[src/rtl/square_state_controller.sv]
// Per-square health/state machine with an invincibility countdown and an optional colour LFSR.
// Optional feature macro: SQUARE_COLOR_CYCLE_EN (RANDOM_RGB driven by a 12-bit LFSR instead of 12'hFFF).
`ifndef SQUARE_STATE_ENCODE_LENGTH
`define SQUARE_STATE_ENCODE_LENGTH 3
`endif

module square_state_controller #(
   parameter int              INVINCIBLE_TICKS = 60,
   parameter logic [11:0]     LFSR_SEED        = 12'hACE
) (
   input  logic                                   CLK,
   input  logic                                   RST,
   input  logic                                   TICK,
   input  logic                                   LOAD,
   input  logic [`SQUARE_STATE_ENCODE_LENGTH-1:0] LOAD_STATE,
   input  logic                                   HIT,
   output logic [`SQUARE_STATE_ENCODE_LENGTH-1:0] COLOR,
   output logic [11:0]                            RANDOM_RGB,
   output logic                                   ALIVE,
   output logic                                   DESTROYED
);

   localparam int CNT_W = $clog2(INVINCIBLE_TICKS + 1);
   localparam logic [CNT_W-1:0] LAST_TICK = CNT_W'(INVINCIBLE_TICKS - 1);

   typedef enum logic [`SQUARE_STATE_ENCODE_LENGTH-1:0] {
      SQUARE_NONE       = 3'd0,
      SQUARE_STRONG     = 3'd1,
      SQUARE_OKAY       = 3'd2,
      SQUARE_WEAK       = 3'd3,
      SQUARE_INVINCIBLE = 3'd4
   } state_t;

   state_t           state;
   logic [CNT_W-1:0] tick_cnt;
   state_t           load_val;

   // Codes 5-7 have no meaning, so a load of one spawns a fresh square.
   always_comb begin
      load_val = SQUARE_STRONG;
      if (LOAD_STATE <= SQUARE_INVINCIBLE)
         load_val = state_t'(LOAD_STATE);
   end

   // NOTE: state registers use non-blocking assignments so every flop samples pre-edge values.
   always_ff @(posedge CLK) begin
      DESTROYED <= 1'b0;
      if (RST) begin
         state    <= SQUARE_NONE;
         ALIVE    <= 1'b0;
         tick_cnt <= '0;
      end else if (LOAD) begin
         state    <= load_val;
         ALIVE    <= (load_val != SQUARE_NONE);
         tick_cnt <= '0;
      end else begin
         case (state)
            SQUARE_INVINCIBLE: begin
               if (TICK) begin
                  if (tick_cnt == LAST_TICK) begin
                     state    <= SQUARE_STRONG;
                     tick_cnt <= '0;
                  end else begin
                     tick_cnt <= tick_cnt + 1'b1;
                  end
               end
            end
            SQUARE_STRONG: if (HIT) state <= SQUARE_OKAY;
            SQUARE_OKAY:   if (HIT) state <= SQUARE_WEAK;
            SQUARE_WEAK: begin
               if (HIT) begin
                  state     <= SQUARE_NONE;
                  ALIVE     <= 1'b0;
                  DESTROYED <= 1'b1;
               end
            end
            default: tick_cnt <= '0;
         endcase
      end
   end

   assign COLOR = state;

`ifdef SQUARE_COLOR_CYCLE_EN
   logic [11:0] lfsr;

   // Taps 12,6,4,1 give a maximal 4095-state sequence that never visits zero.
   always_ff @(posedge CLK) begin
      if (RST)
         lfsr <= LFSR_SEED;
      else if (!LOAD && TICK && state == SQUARE_INVINCIBLE)
         lfsr <= {lfsr[10:0], lfsr[11] ^ lfsr[5] ^ lfsr[3] ^ lfsr[0]};
   end

   assign RANDOM_RGB = lfsr;
`else
   // All ones regardless of the seed; the OR keeps the seed parameter referenced.
   assign RANDOM_RGB = LFSR_SEED | 12'hFFF;
`endif

endmodule

[config.mk]
export PLATFORM = ihp-sg13g2
export DESIGN_NAME = square_state_controller
export DESIGN_NICKNAME = d
export VERILOG_FILES = /design/src/rtl/square_state_controller.sv
export SDC_FILE = /design/constraint.sdc
export NUM_CORES = 1
export LEC_CHECK = 0
export CORE_MARGIN = 20
export CORE_UTILIZATION = 30
export DETAILED_ROUTE_END_ITERATION = 16
export DONT_BUFFER_PORTS = 1
export GPL_TIMING_DRIVEN = 0
export HOLD_SLACK_MARGIN = 0.02
export SLEW_MARGIN = 5
export SYNTH_ARGS = -nofsm -noshare
export SYNTH_HDL_FRONTEND = slang
export SYNTH_SLANG_ARGS = --single-unit
[constraint.sdc]
create_clock -name CLK -period 1.5 [get_ports CLK]
set_clock_uncertainty 0.05 [all_clocks]
set_input_delay 0.3 -clock CLK [delete_from_list [all_inputs] [get_ports CLK]]
set_output_delay 0.3 -clock CLK [all_outputs]
set_load 0.05 [all_outputs]
==> flow_summary.toml <==
[outcome]
status = "finished clean"

[floorplanning]
num_rows = 16
dieArea_sq_um = 11200
ios = 25
coreArea_sq_um = 3950
die_w_um = 106
die_h_um = 106
taps = 0
start_util_pct = 32.8

[clock_tree]
ctsResizeCount = 0
cts_hold_buf = 0
cts_tree = "built"
root_buffer = "buf_2"
clkSinkCount = 11
numCtsBuffers = 3
clock_latency_ns = 0.17
clockBufferDepth = 2
htreeDepth = 1
cts_setup_buffers = 0
clk_pin_slew_ns = 0.08

[synthesis]
ys_warn_count = 1
ys_seq_area_share_pct = 41.6
synth.area.top_cells = "dfrbpq_1, buf_1, a221oi_1, a21oi_1, mux2_1"
yosysUniqueCellTypes = 26
ys_seq_elements = 11
avgSynthCellArea_sq_um = 14.7
ys.flop_type = "dfrbpq_1"
syn_inst = 88
synth_top_area_cell = "dfrbpq_1"
syn-cell-area_sq_um = 1300
synth.top_cell.area_share_pct = 41.6

[sta]
slew_headroom_pct = 86.2
timing.final.hold_violations = 0
tightest_slew_ns = 0.346
setup_viol = 0
fanout_violations = 0
fmax_mhz = 764
setup_slack_ns = 0.191
fin_crit_sh_pct = 87.3
setup_tns_ns = 0
slew_viol_final = 0
final.min_clock_period_ns = 1.31
rsz0062_at_grt = "false"

[worst_setup_path]
r2r_start = "COLOR[2]$_SDFFE_PP0P_"
cp_top_family = "flip-flops"
cp.required_ns = 1.48
crit_fanout = 9
cp-start-kind = "flip-flop"
r2r_slack_ns = 0.19
timing_worst_setup_path_type = "reg2reg"
max_stage_delay_ns = 0.41
r2r_cells = 4
critical_path.cell_chain = "inv_1, mux2_1, or3_1, a221oi_1"
crit_arrival_ns = 1.29
crit_path_start = "COLOR[2]$_SDFFE_PP0P_"
reg2reg_to = "tick_cnt[3]$_SDFFE_PP0P_"
end_kind = "flip-flop"
slowest_stage = "dfrbpq_1"
path_buf_inv = 1

[route]
postRouteAntennaNets = 0
drtIter0Drc = 38
dr_total_vias = 610
routed_via_density = 5.35
totalWireLength_mm = 2.43
drc = 0
routedWlPerCell_um = 21.3
drt_pre_antenna_iters = 4

[power_and_ir_drop]
p_sw_share_pct = 23.3
p_leak_nw = 155
p_per_area_nw_per_um2 = 410
pwr-share-comb_pct = 13.7
seqPwrFrac_pct = 68.5
cell_internal_pwr_w = 0.000468
p_clk_share_pct = 17.8
switchingPower_w = 0.000142
irDropWorstVdd_v = 0.00175

[layout]
nFillCells = 262
final_common_cell = "tiehi"
layout_common_cells = "tiehi, buf_1, dfrbpq_1"
nNetsFinal = 123
drive_gt1_share_pct = 3.51
diodes = 0
area_growth_pct = 14.8

[hold_path]
hold_class = "in2reg"
hp-start = "RST"
hold-path-cell-count = 1
hold_end = "COLOR[0]$_SDFFE_PP0P_"

[global_routing]
gr-usage-all-layers_pct = 3.25
grt_pass1_wl_mm = 3.79
grt_overflow_total = 0
grt_start_max_net_pins = 10
antenna_found_initial = 0
grt_pass1_vias = 589

[place]
gp_congestion = 0.523
portBuffers = 0
post-place-ws_ns = 0.203
dpl.hpwl_mm = 1.95

[job]
maxCapViolations = 0
## flip-flops by register name, summed over array words and instances (netlist names)
| name | count |
|---|---|
| DESTROYED | 1 |
| ALIVE | 1 |
| COLOR | 3 |
| tick_cnt | 6 |
## power by group through the flow
stage	sequential, W	clock, W	combinational (W)
after floorplan	0.000425	0	0.0000735
after global placement	0.000427	0	0.0000797
after detailed placement	0.000427	0	0.0000804
after CTS	0.000418	0.000116	0.0000806
after global routing	0.000418	0.000128	0.0000909
final	0.000419	0.000109	0.0000836
## per-stage QoR
stage | power [W] | cell area (sq um) | util, % | std cells | hold WS, ns
finish | 0.000611 | 1490 | 37.7 | 114 | 0.117
global route | 0.000637 | 1490 | 37.7 | 114 | 0.103
CTS | 0.000615 | 1490 | 37.7 | 114 | 0.110
detailed placement | 0.000508 | 1460 | 36.9 | 110 | 0.281
global placement | 0.000507 | 1460 | 36.9 | 110 | 0.268
floorplan | 0.000498 | 1460 | - | 110 | 0.245
## worst max-delay path by stage
stage,end,slack (ns),cells after the start
2_1_floorplan,tick_cnt[5]$_SDFFE_PP0P_,0.35,4
3_3_place_gp,tick_cnt[4]$_SDFFE_PP0P_,0.22,4
4_1_cts,tick_cnt[3]$_SDFFE_PP0P_,0.18,4
6_report,tick_cnt[3]$_SDFFE_PP0P_,0.19,4
3_5_place_dp,tick_cnt[4]$_SDFFE_PP0P_,0.20,4
5_1_grt,tick_cnt[5]$_SDFFE_PP0P_,0.05,4
## final cells by class
| type | instances | area (sq um) | share of cell area [%] |
|---|---|---|---|
| Sequential cell | 11 | 539 | 36.2 |
| Multi-Input combinational cell | 61 | 644 | 43.3 |
| Tie cell | 23 | 167 | 11.2 |
| Buffer | 13 | 94.3 | 6.34 |
| Clock buffer | 3 | 27.2 | 1.83 |
| Clock inverter | 1 | 5.44 | 0.366 |
| Inverter | 2 | 10.9 | 0.732 |
## Yosys cell counts, drive strengths merged (2+ instances only)
cell,count
nand3,5
o21ai,5
nor2b,4
a21oi,6
nand4,2
or2,2
or3,3
dfrbpq,11
nor3,2
buf,13
nand2,5
mux2,3
a221oi,5
nand2b,2
nor2,5
and2,2
nand3b,4
inv,2
## worst reg2reg max path: cells and delay by family (launching register included)
kind / cells / stage delay, ns
buf+inv: 1 / 0.18
mux: 1 / 0.24
simple gates: 1 / 0.17
flops: 1 / 0.41
compound gates: 1 / 0.12
## kinds of logic (layout without fill, tap and decap cells)
group | after synthesis | after routing | share of synthesized area [%]
simple gates | 38 | 38 | 28.2
flops | 11 | 11 | 41.6
compound gates | 18 | 18 | 15.1
buf+inv | 15 | 19 | 8.12
xor+xnor | 2 | 2 | 2.24
other cells | 1 | 23 | 0.560
mux | 3 | 3 | 4.20
## metal layers
layer / routed length, um / track usage (%)
Metal2: 1350 / 8.03
Metal3: 1070 / 5.32
Metal4: 5 / 0
Metal5: 0 / 0
Power figures use the tool's default switching activity.
